### config.mk
export PLATFORM = ihp-sg13g2
export DESIGN_NAME = wallace_cpa_pipe
export DESIGN_NICKNAME = d
export VERILOG_FILES = /design/src/rtl/wallace_cpa_pipe_pkg.sv /design/src/rtl/wallace_cpa_pipe_cpa.sv /design/src/rtl/wallace_cpa_pipe.sv
export SDC_FILE = /design/constraint.sdc
export NUM_CORES = 1
export LEC_CHECK = 0
export BUFFER_PORTS_ARGS = -buffer_cell sg13g2_buf_2
export CORE_MARGIN = 20
export CORE_UTILIZATION = 40
export DETAILED_ROUTE_END_ITERATION = 16
export SLEW_MARGIN = 20
export SYNTH_ARGS = -nofsm -noshare
export SYNTH_HDL_FRONTEND = slang
export SYNTH_SLANG_ARGS = --single-unit
### constraint.sdc
create_clock -name clk -period 2.49 [get_ports clk]
set_clock_uncertainty 0.1 [all_clocks]
set_input_delay 0.3735 -clock clk [delete_from_list [all_inputs] [get_ports clk]]
set_output_delay 0.3735 -clock clk [all_outputs]
set_load 0.01 [all_outputs]
### src/rtl/wallace_cpa_pipe_pkg.sv
// Shared constants for the Booth/Wallace 16x16 multiplier datapath.
// The Booth generator, compressor tree and final adder all size from these.
package wallace_cpa_pipe_pkg;

    localparam int MULT_W    = 16;
    localparam int PROD_W    = 2 * MULT_W;
    localparam int CPA_WIDTH = PROD_W;
    localparam int CPA_SPLIT = MULT_W;

endpackage

### src/rtl/wallace_cpa_pipe_cpa.sv
// N-bit ripple/inferred adder segment with carry-in and carry-out.
// Used once per pipeline half of the final carry-propagate adder.
module cpa_segment #(
    parameter int N = 16
) (
    input  logic [N-1:0] a,
    input  logic [N-1:0] b,
    input  logic         cin,
    output logic [N-1:0] sum,
    output logic         cout
);

    assign {cout, sum} = {1'b0, a} + {1'b0, b} + {{N{1'b0}}, cin};

endmodule

### src/rtl/wallace_cpa_pipe.sv
// Final carry-propagate adder of the 16x16 multiplier: adds the sum and carry
// rows in two pipeline stages (low half, then high half with the mid carry).
module wallace_cpa_pipe
    import wallace_cpa_pipe_pkg::*;
#(
    parameter int WIDTH = CPA_WIDTH,
    parameter int SPLIT = CPA_SPLIT
) (
    input  logic             clk,
    input  logic             rst_n,
    input  logic             in_valid,
    output logic             in_ready,
    input  logic [WIDTH-1:0] sum_i,
    input  logic [WIDTH-1:0] carry_i,
    output logic             out_valid,
    input  logic             out_ready,
    output logic [WIDTH-1:0] product_o
);

    localparam int HI_W = WIDTH - SPLIT;

    // Handshake: a beat moves across an interface in any cycle where both
    // valid and ready are high; valid never waits on ready, and in_ready is
    // a function of pipeline state and out_ready only (never of in_valid).

    logic              s1_valid;
    logic              s2_valid;
    logic [SPLIT-1:0]  lo_sum;
    logic              c_mid;
    logic [HI_W-1:0]   hi_a;
    logic [HI_W-1:0]   hi_b;

    logic [SPLIT-1:0]  lo_sum_d;
    logic              lo_cout;
    logic [HI_W-1:0]   hi_sum_d;
    logic              hi_cout_unused;

    logic              s2_free;
    logic              s1_adv;
    logic              accept;

    assign s2_free   = !s2_valid || out_ready;
    assign s1_adv    = s1_valid && s2_free;
    assign in_ready  = !s1_valid || s2_free;
    assign accept    = in_valid && in_ready;
    assign out_valid = s2_valid;

    cpa_segment #(.N(SPLIT)) u_lo (
        .a    (sum_i[SPLIT-1:0]),
        .b    (carry_i[SPLIT-1:0]),
        .cin  (1'b0),
        .sum  (lo_sum_d),
        .cout (lo_cout)
    );

    // Carry out of the top bit is the mod-2^WIDTH wrap and is dropped.
    cpa_segment #(.N(HI_W)) u_hi (
        .a    (hi_a),
        .b    (hi_b),
        .cin  (c_mid),
        .sum  (hi_sum_d),
        .cout (hi_cout_unused)
    );

    always_ff @(posedge clk or negedge rst_n) begin
        if (!rst_n) begin
            s1_valid <= 1'b0;
            lo_sum   <= '0;
            c_mid    <= 1'b0;
            hi_a     <= '0;
            hi_b     <= '0;
        end else begin
            if (accept) begin
                s1_valid <= 1'b1;
                lo_sum   <= lo_sum_d;
                c_mid    <= lo_cout;
                hi_a     <= sum_i[WIDTH-1:SPLIT];
                hi_b     <= carry_i[WIDTH-1:SPLIT];
            end else if (s1_adv) begin
                s1_valid <= 1'b0;
            end
        end
    end

    always_ff @(posedge clk or negedge rst_n) begin
        if (!rst_n) begin
            s2_valid  <= 1'b0;
            product_o <= '0;
        end else begin
            if (s1_adv) begin
                s2_valid  <= 1'b1;
                product_o <= {hi_sum_d, lo_sum};
            end else if (out_ready) begin
                s2_valid  <= 1'b0;
            end
        end
    end

endmodule
# == Word-level counts from Yosys, hierarchy flattened ==
# Cells that the tools add are included.
# word_totals
register_bits,83
latch_bits,0
ram_bits,0
rom_bits,0
elab_cells,22
memories,0
# op_classes
n_addsub,3
mul,0
n_div,0
order_cmp,0
n_eq_ne,0
n_shift,0
n_mux,4
n_bitwise,0
n_reduce_logical,8
# op_table
cell,n
$add 16x16->17,1
$add 16x1->16,1
$add 16x16->16,1
$mux 1,4
$reduce_bool 2->1,2
$logic_and 1x1->1,2
$logic_not 1->1,2
$logic_or 1x1->1,2

# == Longest topological paths before layout ==
# Gate-level depths: netlist of the first run.
# logic_depth
ltp_word,5
mapped_depth,12
ltp_nobuf,10

# == Modules after synthesis ==
# A second synthesis of the first run with hierarchy kept.
# unflattened
cells_unflattened,405
area_unflattened_um2,8244.4
# modules_own_cells
module,n_inst,cells_per_inst,area_per_inst_um2,seq_area_each_um2
wallace_cpa_pipe,1,179,5773.4,4066.1
cpa_segment,2,113,1235.5,0.0

# == Worst setup path after synthesis of the first run ==
# No wires, ideal clock.
# synth_timing
path_type,input to register
startpoint,in carry_i[4]
endpoint,reg c_mid
setup_ns,0.138
arrival_ns,1.514
t_required_ns,2.252
slack_ns,0.737
path_stages,12
n_path_buf,2
path_cell_list,buf_8 -> nor2_1 -> nor3_1 -> nand2_1 -> o21ai_1 -> buf_4 -> a21o_1 -> a221oi_1 -> o21ai_1 -> a22oi_1 -> nand2b_1 -> a221oi_1
# synth_between
elab_chain_len,1
# synth_lines
item,line_no,rtl
from (decl),wallace_cpa_pipe.sv:14,"input logic [WIDTH-1:0] carry_i,"
$add 16x16->17,wallace_cpa_pipe_cpa.sv:13,"assign {cout, sum} = {1'b0, a} + {1'b0, b} + {{N{1'b0}}, cin};"
to (signal assigned),wallace_cpa_pipe.sv:76,c_mid <= lo_cout;
to (decl),wallace_cpa_pipe.sv:29,logic c_mid;
# No other way between the ends.
# A chain may end at the register's enable or synchronous reset.

# == Worst setup path in the final report of the first run ==
# layout_timing
startpoint,in sum_i[1]
endpoint,reg c_mid
# layout_between
elab_chain_len,1
# layout_lines
item,line_no,rtl
from (decl),wallace_cpa_pipe.sv:13,"input logic [WIDTH-1:0] sum_i,"
$add 16x16->17,wallace_cpa_pipe_cpa.sv:13,
# No other way between the ends.

==> impl_metrics.tcl, run 1 <==
set metrics [dict create \
    hold_violation_count_in_the_final_report 0 \
    coreArea_um2 20200 \
    clock-root-buffer "sg13g2_buf_8" \
    remaining_drc_errors 0 \
    grtUsagemetal2 0.162 \
    tapcell.inserted 0 \
    whs_ps 156 \
    clk-insertion-delay-late_ps 310 \
    grt_pass1_wl_um 24200 \
    worst-slew-pin-transition_ps 391 \
    power_w 0.00468 \
    synth.yosys.warnings 1 \
    max_clock_freq_mhz 520 \
    ios 102 \
    grtUsagemetal4 0.000266 \
    post_synth_main_area_contributors "sg13g2_dfrbpq_1 48%, sg13g2_mux2_1 11%, sg13g2_xnor2_1 7.4%, sg13g2_o21ai_1 6.2%, sg13g2_nand2_1 4.7%" \
    setup.worst_path.start "sum_i[1]" \
    r2r_start "hi_b[5]" \
    timing.critical_path.fanout_max 8 \
    dieWidth_um 185 \
    area_delta_synth_final_pct 20.1 \
    hpwlAfterDp_um 12500 \
    first_global_vias 3673 \
    start_util 0.416 \
    avgViaCountPerCell 5.86 \
    drv_fanout 1 \
    run_status "finished, violations left" \
    critical_path_required_ps 2530 \
    worst_hold_path_type "in2reg" \
    grt_overflow 0 \
    grt_setup_unrepaired "false" \
    maxCapViolations 0 \
    setup_repair_bufs_after_cts 0 \
    cts_hold_repair.buffers 0 \
    tns_ps 0 \
    finalSetupViolCount 0 \
    design_area_um2 10100 \
    post-synth-top-area-fraction 0.484 \
    synthesis.instances 479 \
    p_leak_nw 700 \
    violated_checks "max-fanout violations" \
    num_rows 37 \
    seq_area_um2 4070 \
    slew_violations 0 \
    cp_common_cell "sg13g2_a221oi_1" \
    crit_path_cell_trace "buf_2 > nor2_2 > nor2_1 > a221oi_1 > o21ai_1 > a21o_1 > a221oi_1 > o21ai_1 > a22oi_1 > nand2b_1 > a221oi_1" \
    critical_path.startpoint_type "primary input" \
    timing.setup.critical_path_class "in2reg" \
    port-buffer-count 101 \
    relSlewSlack 0.844 \
    n_antenna_cell 0 \
    cp.arrival_ps 1970 \
    worst_hold_startpoint "carry_i[23]" \
    synthesis.area_um2 8400 \
    crit_slowest_cell "sg13g2_o21ai_1" \
    grt_max_degree 17 \
    final_common_cell "sg13g2_buf_2" \
    mostFrequentLayoutCells "103 x sg13g2_buf_2, 83 x sg13g2_dfrbpq_1, 57 x sg13g2_o21ai_1" \
    cts_inserted_buffers 17 \
    placed_area_um2 9270 \
    synth_seq_cells 83 \
    cts-resized-gates 0 \
    footprint_of_the_multi_input_gates_um2 3940 \
    grtUsagemetal3 0.0966 \
    grt_usage 0.0629 \
    cts.clk_slew.worst_paths_ps 30 \
    post_synth_num_cell_types 30 \
    average_detailed_routed_wire_length_per_instance_um 25.3 \
    post-route-min-period_ps 1920 \
    placedCellCount 586 \
    synth_sequential_area_ratio 0.484 \
    tritoncts "done" \
    vdd_ir_drop_max_v 0.00764 \
    n_fill_cell 1153 \
    fin_cells 616 \
    die_area_um2 34200 \
    globalplace.congestion 0.544 \
    clk_sinks 83 \
    drtPass1Iterations 4 \
    max_stage_delay_ps 360 \
    final_net_count 673 \
    top_usage_layer "Metal2" \
    antenna_left 0 \
    net_count_synth 547 \
    post_synth.cell_area_avg_um2 17.5 \
    drt_iter0_drc 136 \
    htree_levels 4 \
    clk_path_buf_depth 2 \
    most_area_hungry_cell_type_in_the_yosys_netlist "sg13g2_dfrbpq_1" \
    post_route_cells_drive_above_1_share 0.201 \
    endpoint_kind "flop" \
    grt_antenna_before_repair 0 \
    dieHeight_um 185 \
    detailroute.via_count 3611 \
    cellPowerDensity_nw_per_um2 464 \
    postRouteWirelength_um 15600 \
    final_clock_period_utilization_by_the_worst_path 0.773 \
]
==> layout make-up <==
type / count / area share
Clock inverter: 13 / 0.00701
Inverter: 16 / 0.00863
Clock buffer: 17 / 0.0743
Multi-Input combinational cell: 351 / 0.391
Sequential cell: 83 / 0.403
Timing Repair Buffer: 136 / 0.116
==> metal layers <==
layer / vias to the layer above / wire [µm]
Metal3: 46 / 6720
Metal1: 1961 / -
Metal4: 0 / 199
Metal5: - / 0
Metal2: 1604 / 8680
==> metrics by stage <==
stage | setup WS (ps) | util
after CTS | 593 | 0.499
after detailed placement | 293 | 0.459
after global routing | 388 | 0.499
after floorplan | 737 | -
after global placement | 352 | 0.459
final | 566 | 0.499
==> worst max-delay path, delay by kind of cell <==
family | cells | cell delay, ps
simple gates | 3 | 230
buf+inv | 1 | 80
compound gates | 7 | 1270
==> report_power, final <==
group	switching [W]	internal, W
registers	0.000154	0.00224
logic	0.000426	0.000444
clock network	0.000442	0.000977
==> final timing paths <==
kind                            endpoint  slack, ps  cells past startpoint
max in group asynchronous     lo_sum[12]       1460                      4
max                                c_mid        570                     11
min in group asynchronous  product_o[24]        210                      1
min                              hi_b[7]        160                      2
max reg2reg                product_o[31]        590                     10
min reg2reg                product_o[27]        180                      2
==> registers in the layout, indices dropped and copies added (netlist names) <==
signal	flops
hi_b	16
s1_valid	1
hi_a	16
lo_sum	16
c_mid	1
out_valid	1
product_o	32
==> synth_stat cells <==
cell type	instances
sg13g2_a21o_1	11
sg13g2_a21oi_1	24
sg13g2_a21oi_2	1
sg13g2_a221oi_1	8
sg13g2_a22oi_1	4
sg13g2_and2_1	6
sg13g2_and3_1	2
sg13g2_buf_1	19
sg13g2_buf_2	3
sg13g2_buf_4	3
sg13g2_buf_8	4
sg13g2_dfrbpq_1	83
sg13g2_inv_1	16
sg13g2_mux2_1	49
sg13g2_nand2_1	54
sg13g2_nand2_2	1
sg13g2_nand2b_1	10
sg13g2_nand3_1	10
sg13g2_nand3b_1	1
sg13g2_nand4_1	3
sg13g2_nor2_1	24
sg13g2_nor2_2	1
sg13g2_nor2b_1	3
sg13g2_nor3_1	11
sg13g2_o21ai_1	57
sg13g2_or2_1	9
sg13g2_or3_2	1
sg13g2_or4_1	1
sg13g2_xnor2_1	43
sg13g2_xor2_1	17
==> kinds of logic (layout without fill, tap and decap cells) <==
group                     after synthesis  count (layout)  share of synthesized area
buffers and inverters                  45             182                     0.0465
muxes                                  49              49                      0.106
DFF                                    83              83                      0.484
xor gates and xnor gates               60              60                      0.104
AOI/OAI and AO/OA                     105             105                      0.125
and+or+nand+nor                       137             137                      0.135
Note: power is estimated with default switching activity, not from simulation.
==> inputs of run 2 (changes only) <==
--- a/config.mk
+++ b/config.mk
@@ -5,6 +5,7 @@
 export SDC_FILE = /design/constraint.sdc
 export NUM_CORES = 1
 export LEC_CHECK = 0
+export ABC_AREA = 1
 export BUFFER_PORTS_ARGS = -buffer_cell sg13g2_buf_2
 export CORE_MARGIN = 20
 export CORE_UTILIZATION = 40
==> constraint.sdc (replaced) <==
create_clock -name clk -period 2 [get_ports clk]
set_clock_uncertainty 0.1 [all_clocks]
set_input_delay 0.3 -clock clk [delete_from_list [all_inputs] [get_ports clk]]
set_output_delay 0.3 -clock clk [all_outputs]
set_load 0.01 [all_outputs]
==> run 2 against run 1 <==
Compared with the run above: the run still ends with max-fanout violations unresolved; total power rose by 24%; utilization rose by 1.7 points; register-to-register slack got worse by 410 ps; combinational power rose by 25%; critical endpoint is now product_o[30]; largest cell class unchanged.
==> impl_metrics.tcl, run 2 <==
set metrics [dict create \
    seq_area_um2 4070 \
    first_global_vias 3684 \
    critical_path.startpoint_type "flop" \
    clk_sinks 83 \
    power.share.combinational 0.188 \
    power.switching_fraction 0.216 \
    remaining_drc_errors 0 \
    footprint_of_the_multi_input_gates_um2 3390 \
    die_area_um2 32200 \
    dieWidth_um 179 \
    finalSetupViolCount 0 \
    detailroute.via_count 3415 \
    endpoint_kind "flop" \
    dieHeight_um 179 \
    area_delta_synth_final_pct 25.5 \
    synth_sequential_area_ratio 0.522 \
    critical_path_required_ps 2070 \
    max_stage_delay_ps 190 \
    tapcell.inserted 0 \
    clk-insertion-delay-late_ps 290 \
    avgViaCountPerCell 5.21 \
    placed_area_um2 8870 \
    average_detailed_routed_wire_length_per_instance_um 21.7 \
    cts_inserted_buffers 17 \
    post_synth_num_cell_types 20 \
    grt_max_degree 17 \
    proportion_of_power_drawn_by_flip_flops_and_latches 0.510 \
    internal-power_w 0.00454 \
    cts_hold_repair.buffers 0 \
    relSlewSlack 0.895 \
    grt_pass1_wl_um 22600 \
    tritoncts "done" \
    postSynth.topFlopCell "sg13g2_dfrbpq_1" \
    design_area_um2 9770 \
    hpwlAfterDp_um 11500 \
    p_switching_w 0.00125 \
    crit_path_cell_trace "nor2_2 > o21ai_1 > nand2_1 > nand2_2 > nand2_2 > nand2_2 > nand2_2 > nand3_1 > nand3_1 > nand2_2 > nand2_2 > nand2_2 > nand2_2 > nand2b_1 > nand3_1 > nand2b_2 > nand3_1 > nand2_2 > nand2_1 > nand2_1 > nand3_1 > nand2_1" \
    cts.clk_slew.worst_paths_ps 30 \
    timing.critical_path.fanout_max 3 \
    worstHoldPathCells 3 \
    num_rows 36 \
    cp_common_cell "sg13g2_nand2_2" \
    grt_usage 0.0621 \
    largest_register_ff_count 32 \
    n_antenna_cell 0 \
    antenna_left 0 \
    worst_hold_path_type "in2reg" \
    cp.arrival_ps 1900 \
    coreArea_um2 18900 \
    grt_antenna_before_repair 0 \
    synthesis.area_um2 7780 \
    clock-root-buffer "sg13g2_buf_8" \
    placedCellCount 619 \
    final_net_count 712 \
    utilization 0.516 \
    net_count_synth 563 \
    port-buffer-count 101 \
    critical_path_depth 22 \
    mostFrequentLayoutCells "108 x sg13g2_nand2_1, 104 x sg13g2_buf_2, 79 x sg13g2_dfrbpq_1" \
    synthesis.instances 495 \
    synth.yosys.warnings 1 \
    ios 102 \
    fin_cells 655 \
    p_leak_nw 637 \
    clk_path_buf_depth 2 \
    cp_top_family "simple AND/OR/NAND/NOR gates" \
    post_synth.cell_area_avg_um2 15.7 \
    timing.reg2reg.worst_path_depth 22 \
    crit_slowest_cell "sg13g2_dfrbpq_2" \
    synth_seq_cells 83 \
    run_status "finished, violations left" \
    grt_setup_unrepaired "true" \
    hold_violation_count_in_the_final_report 0 \
    postRouteWirelength_um 14200 \
    grt_overflow 0 \
    post-route-min-period_ps 1820 \
    start_util 0.411 \
    post_route_cells_drive_above_1_share 0.240 \
    n_fill_cell 1091 \
    cellPowerDensity_nw_per_um2 592 \
    vdd_ir_drop_max_v 0.00591 \
    post_synth_main_area_contributors "sg13g2_dfrbpq_1 52%, sg13g2_nand2_1 11%, sg13g2_mux2_1 6.5%, sg13g2_a21oi_1 6.1%, sg13g2_nor2_1 4.8%" \
    timing.setup.critical_path_class "reg2reg" \
    worst-slew-pin-transition_ps 264 \
    globalplace.congestion 0.556 \
    synth_commonest_cells "115 x sg13g2_nand2_1, 83 x sg13g2_dfrbpq_1, 52 x sg13g2_a21oi_1, 52 x sg13g2_nor2_1, 45 x sg13g2_inv_1" \
    final_clock_period_utilization_by_the_worst_path 0.912 \
    final_common_cell "sg13g2_nand2_1" \
    tns_ps 0 \
    most_area_hungry_cell_type_in_the_yosys_netlist "sg13g2_dfrbpq_1" \
    drtPass1Iterations 4 \
    largest_register_by_flop_count "product_o" \
    leading_cell_type_by_number_of_instances_after_synthesis "sg13g2_nand2_1" \
    max_clock_freq_mhz 548 \
    violated_checks "max-fanout violations" \
    slew_violations 0 \
    cp.buffers_inverters 0 \
    clkPwrFrac 0.303 \
    htree_levels 4 \
    post-synth-top-area-fraction 0.522 \
    drv_fanout 1 \
    drt_iter0_drc 129 \
    maxCapViolations 0 \
]
-- run 2: cell types whose count changed after synthesis, moves of 8 or more --
cell / change
sg13g2_inv_1: +29
sg13g2_mux2_1: -21
sg13g2_nand2_2: +15
sg13g2_a21o_1: -11
sg13g2_a221oi_1: -8
sg13g2_nand2_1: +61
sg13g2_nor3_1: -11
sg13g2_nand3_1: +13
sg13g2_a21oi_1: +28
sg13g2_nor2_1: +28
sg13g2_xnor2_1: -31
sg13g2_o21ai_1: -49
-- run 2: worst paths after layout --
check                           start             to  slack (ps)
min in group asynchronous       rst_n  product_o[18]         120
max in group asynchronous       rst_n        hi_b[6]        1190
setup reg to reg              hi_a[0]  product_o[30]         180
hold / removal              sum_i[27]       hi_a[11]          80
setup / recovery              hi_a[0]  product_o[30]         180
hold reg to reg            lo_sum[15]     lo_sum[15]         190
-- run 2: power by group through the flow --
stage               sequential [W]  combinational, W  clock, W
global placement           0.00297           0.00105         0
floorplan                  0.00298          0.000597         0
CTS                        0.00296           0.00108   0.00179
finish                     0.00295           0.00109   0.00175
global route               0.00299           0.00123   0.00185
detailed placement         0.00297           0.00108         0
-- run 2: worst register-to-register path, stage by stage, from the launching register on --
cell and delay (ps):
sg13g2_dfrbpq_2 190, sg13g2_nor2_2 40, sg13g2_o21ai_1 120, sg13g2_nand2_1 90, sg13g2_nand2_2 60, sg13g2_nand2_2 50
sg13g2_nand2_2 50, sg13g2_nand2_2 50, sg13g2_nand3_1 60, sg13g2_nand3_1 90, sg13g2_nand2_2 70, sg13g2_nand2_2 50
sg13g2_nand2_2 40, sg13g2_nand2_2 50, sg13g2_nand2b_1 60, sg13g2_nand3_1 110, sg13g2_nand2b_2 60, sg13g2_nand3_1 100
sg13g2_nand2_2 50, sg13g2_nand2_1 50, sg13g2_nand2_1 40, sg13g2_nand3_1 70, sg13g2_nand2_1 40
-- run 2: cell families (layout without fill, tap and decap cells) --
logic type / after synthesis / after routing / share of synthesized area
and+or+nand+nor: 239 / 239 / 0.249
DFF: 83 / 83 / 0.522
AOI/OAI and AO/OA: 60 / 60 / 0.0699
buffers and inverters: 59 / 219 / 0.0452
muxes: 28 / 28 / 0.0653
xor gates and xnor gates: 26 / 26 / 0.0485
-- run 2: stage by stage --
| stage | hold WS, ps | setup WS [ps] | power (W) |
|---|---|---|---|
| floorplan | 171 | 188 | 0.00358 |
| global placement | 181 | -37.8 | 0.00402 |
| detailed placement | 187 | -51.3 | 0.00405 |
| CTS | 66.2 | 12.6 | 0.00582 |
| global route | 67.9 | 5.42 | 0.00607 |
| finish | 82.2 | 176 | 0.00579 |
-- run 2: timing repair --
item / in CTS / in global routing
endpoints found under the setup margin: 0 / 4
setup buffers: 0 / 6
hold endpoints to repair: 0 / 0
resized for setup: 0 / 12
-- run 2: routing by layer --
metal / global-route usage / vias to the layer above / wire, µm / share of wire
Metal1: - / 1944 / - / -
Metal2: 0.152 / 1451 / 7690 / 0.54
Metal3: 0.102 / 20 / 6460 / 0.45
Metal4: 0 / 0 / 58 / 0.0041
Metal5: 0 / - / 0 / 0
-- run 2: cell type report --
cell class / instances / area share
inverter: 46 / 0.0262
sequential: 83 / 0.417
clock inverter: 13 / 0.00724
clock buffer: 17 / 0.0767
timing repair buffer: 143 / 0.126
multi-input combinational: 353 / 0.347
==> inputs of run 3 (changes only) <==
--- a/config.mk
+++ b/config.mk
@@ -10,6 +10,7 @@
 export CORE_MARGIN = 20
 export CORE_UTILIZATION = 40
 export DETAILED_ROUTE_END_ITERATION = 16
+export GPL_TIMING_DRIVEN = 0
 export SLEW_MARGIN = 20
 export SYNTH_ARGS = -nofsm -noshare
 export SYNTH_HDL_FRONTEND = slang
==> run 3 against run 2 <==
Compared with the run above: the flow still finishes with violations (max-fanout violations); critical path depth unchanged; die area unchanged; total power increased by 0.82%; non-clock buffer count increased by 15; global-route usage increased by 0.86 points; sequential power about the same; combinational power increased by 5%; sequential cell count unchanged; design area increased by 1.5%; critical endpoint unchanged; largest cell class unchanged; largest power group unchanged; highest routed layer unchanged.
==> impl_metrics.tcl, run 3 (synthesis gave the netlist of run 2 again) <==
set metrics [dict create \
    cp_common_cell "sg13g2_nand2_2" \
    tapcell.inserted 0 \
    timing.setup.critical_path_class "reg2reg" \
    start_util 0.411 \
    grt_usage 0.0707 \
    relSlewSlack 0.895 \
    post_route_cells_drive_above_1_share 0.228 \
    final_net_count 727 \
    grt_pass1_wl_um 25200 \
    clk-insertion-delay-late_ps 290 \
    critical_path_required_ps 2070 \
    first_global_vias 3808 \
    postRouteWirelength_um 16400 \
    worst_hold_path_type "in2reg" \
    utilization 0.524 \
    coreArea_um2 18900 \
    average_detailed_routed_wire_length_per_instance_um 24.5 \
    timing.reg2reg.worst_path_depth 22 \
    cp.arrival_ps 1940 \
    rrSetupSlack_ps 130 \
    globalplace.congestion 0.558 \
    area_delta_synth_final_pct 27.4 \
    tritoncts "done" \
    timing.critical_path.fanout_max 3 \
    power.share.combinational 0.195 \
    maxCapViolations 0 \
    grt_antenna_before_repair 0 \
    max_clock_freq_mhz 536 \
    final_clock_period_utilization_by_the_worst_path 0.933 \
    largest_register_by_flop_count "product_o" \
    vdd_ir_drop_max_v 0.00741 \
    detailroute.via_count 3536 \
    clock-root-buffer "sg13g2_buf_8" \
    antenna_left 0 \
    port-buffer-count 101 \
    avgViaCountPerCell 5.28 \
    num_rows 36 \
    grt_overflow 0 \
    clkPwrFrac 0.301 \
    grt_max_degree 17 \
    htree_levels 4 \
    crit_path_cell_trace "inv_1 > o21ai_1 > nand2_1 > nand2_2 > nand2_2 > nand2_2 > nand2_2 > nand3_1 > nand3_1 > nand2_2 > nand2_2 > nand2_2 > nand2_2 > nand2b_1 > nand3_1 > nand2b_2 > nand3_1 > nand2_1 > nand2_1 > nand2_1 > nand3_1 > nand2_1" \
    cts_inserted_buffers 17 \
    remaining_drc_errors 0 \
    crit_slowest_cell "sg13g2_dfrbpq_1" \
    hold_violation_count_in_the_final_report 0 \
    worst_hold_startpoint "carry_i[27]" \
    drtPass1Iterations 4 \
    post-route-min-period_ps 1870 \
    whs_ps 83.3 \
    critical_path.startpoint_type "flop" \
    drv_fanout 1 \
    worstHoldPathCells 3 \
    finalSetupViolCount 0 \
    cts.clk_slew.worst_paths_ps 30 \
    p_leak_nw 620 \
    r2r_start "c_mid" \
    clk_path_buf_depth 2 \
    endpoint_kind "flop" \
    dieHeight_um 179 \
    violated_checks "max-fanout violations" \
    reg_to_reg_critical_path_endpoint "product_o[30]" \
    hpwlAfterDp_um 13300 \
    clk_sinks 83 \
    min_delay_endpoint "hi_b[11]" \
    max_stage_delay_ps 210 \
    ios 102 \
    dieWidth_um 179 \
    mostFrequentLayoutCells "110 x sg13g2_nand2_1, 100 x sg13g2_buf_2, 79 x sg13g2_dfrbpq_1" \
    internal-power_w 0.00455 \
    cts_hold_repair.buffers 0 \
    power.switching_fraction 0.220 \
    proportion_of_power_drawn_by_flip_flops_and_latches 0.504 \
    die_area_um2 32200 \
    worst-slew-pin-transition_ps 263 \
    cellPowerDensity_nw_per_um2 588 \
    grt_setup_unrepaired "true" \
    drt_iter0_drc 118 \
    slew_violations 0 \
    final_common_cell "sg13g2_nand2_1" \
    p_switching_w 0.00129 \
    run_status "finished, violations left" \
    n_antenna_cell 0 \
    largest_register_ff_count 32 \
]
run 3: changes by cell type in the layout (fill, tap and decap cells not counted), sizes merged:
cell  previous run  this run
buf            160       175
run 3: area by class of cell:
type,count,area (µm²)
clock inverters,13,70.8
plain buffers,13,96.2
repair buffers,145,1290
clock buffers,17,749
inverters,46,256
flip-flops and latches,83,4070
multi-input cells,353,3390
fillers,1130,9020
run 3: worst max-delay path by stage:
stage,start,to,cells past startpoint,slack [ps]
finish,c_mid,product_o[30],22,130
global route,hi_a[0],product_o[30],22,-20
detailed placement,carry_i[0],c_mid,21,-130
CTS,hi_a[0],product_o[30],22,40
global placement,carry_i[0],lo_sum[15],21,-90
floorplan,carry_i[0],lo_sum[15],20,190
run 3: power groups by stage:
stage	sequential, W	combinational (W)	clock, W
global route	0.00298	0.00128	0.00185
CTS	0.00295	0.00113	0.00178
floorplan	0.00298	0.000597	0
finish	0.00294	0.00114	0.00176
global placement	0.00295	0.00107	0
detailed placement	0.00296	0.00112	0
run 3: through the flow:
step           power (W)  setup TNS, ps  instance area, µm²  cells  worst slack, ps
6_report         0.00584              0                9920    670              133
5_1_grt          0.00611          -29.4                9920    670            -23.5
4_1_cts          0.00585              0                9720    654             40.5
3_5_place_dp     0.00408           -372                8900    624             -131
3_3_place_gp     0.00402           -266                8700    596            -94.6
2_1_floorplan    0.00358              0                7780    495              188
run 3: worst max-delay path: cells and delay by family, from the launching register on:
family                 cells  cell delay [ps]
AND/OR/NAND/NOR           20             1320
flip-flops                 1              210
buffers and inverters      1               40
AO/OA/AOI/OAI              1              110
run 3: per-layer routing:
layer   global-route usage  routed length (µm)
Metal2               0.179                9100
Metal5                   0                   0
Metal3               0.112                7200
Metal4                   0                 113
run 3: repair_timing:
item / CTS / global route
setup buffers: 0 / 16
endpoints found under the setup margin: 0 / 7
gates resized for setup: 0 / 13
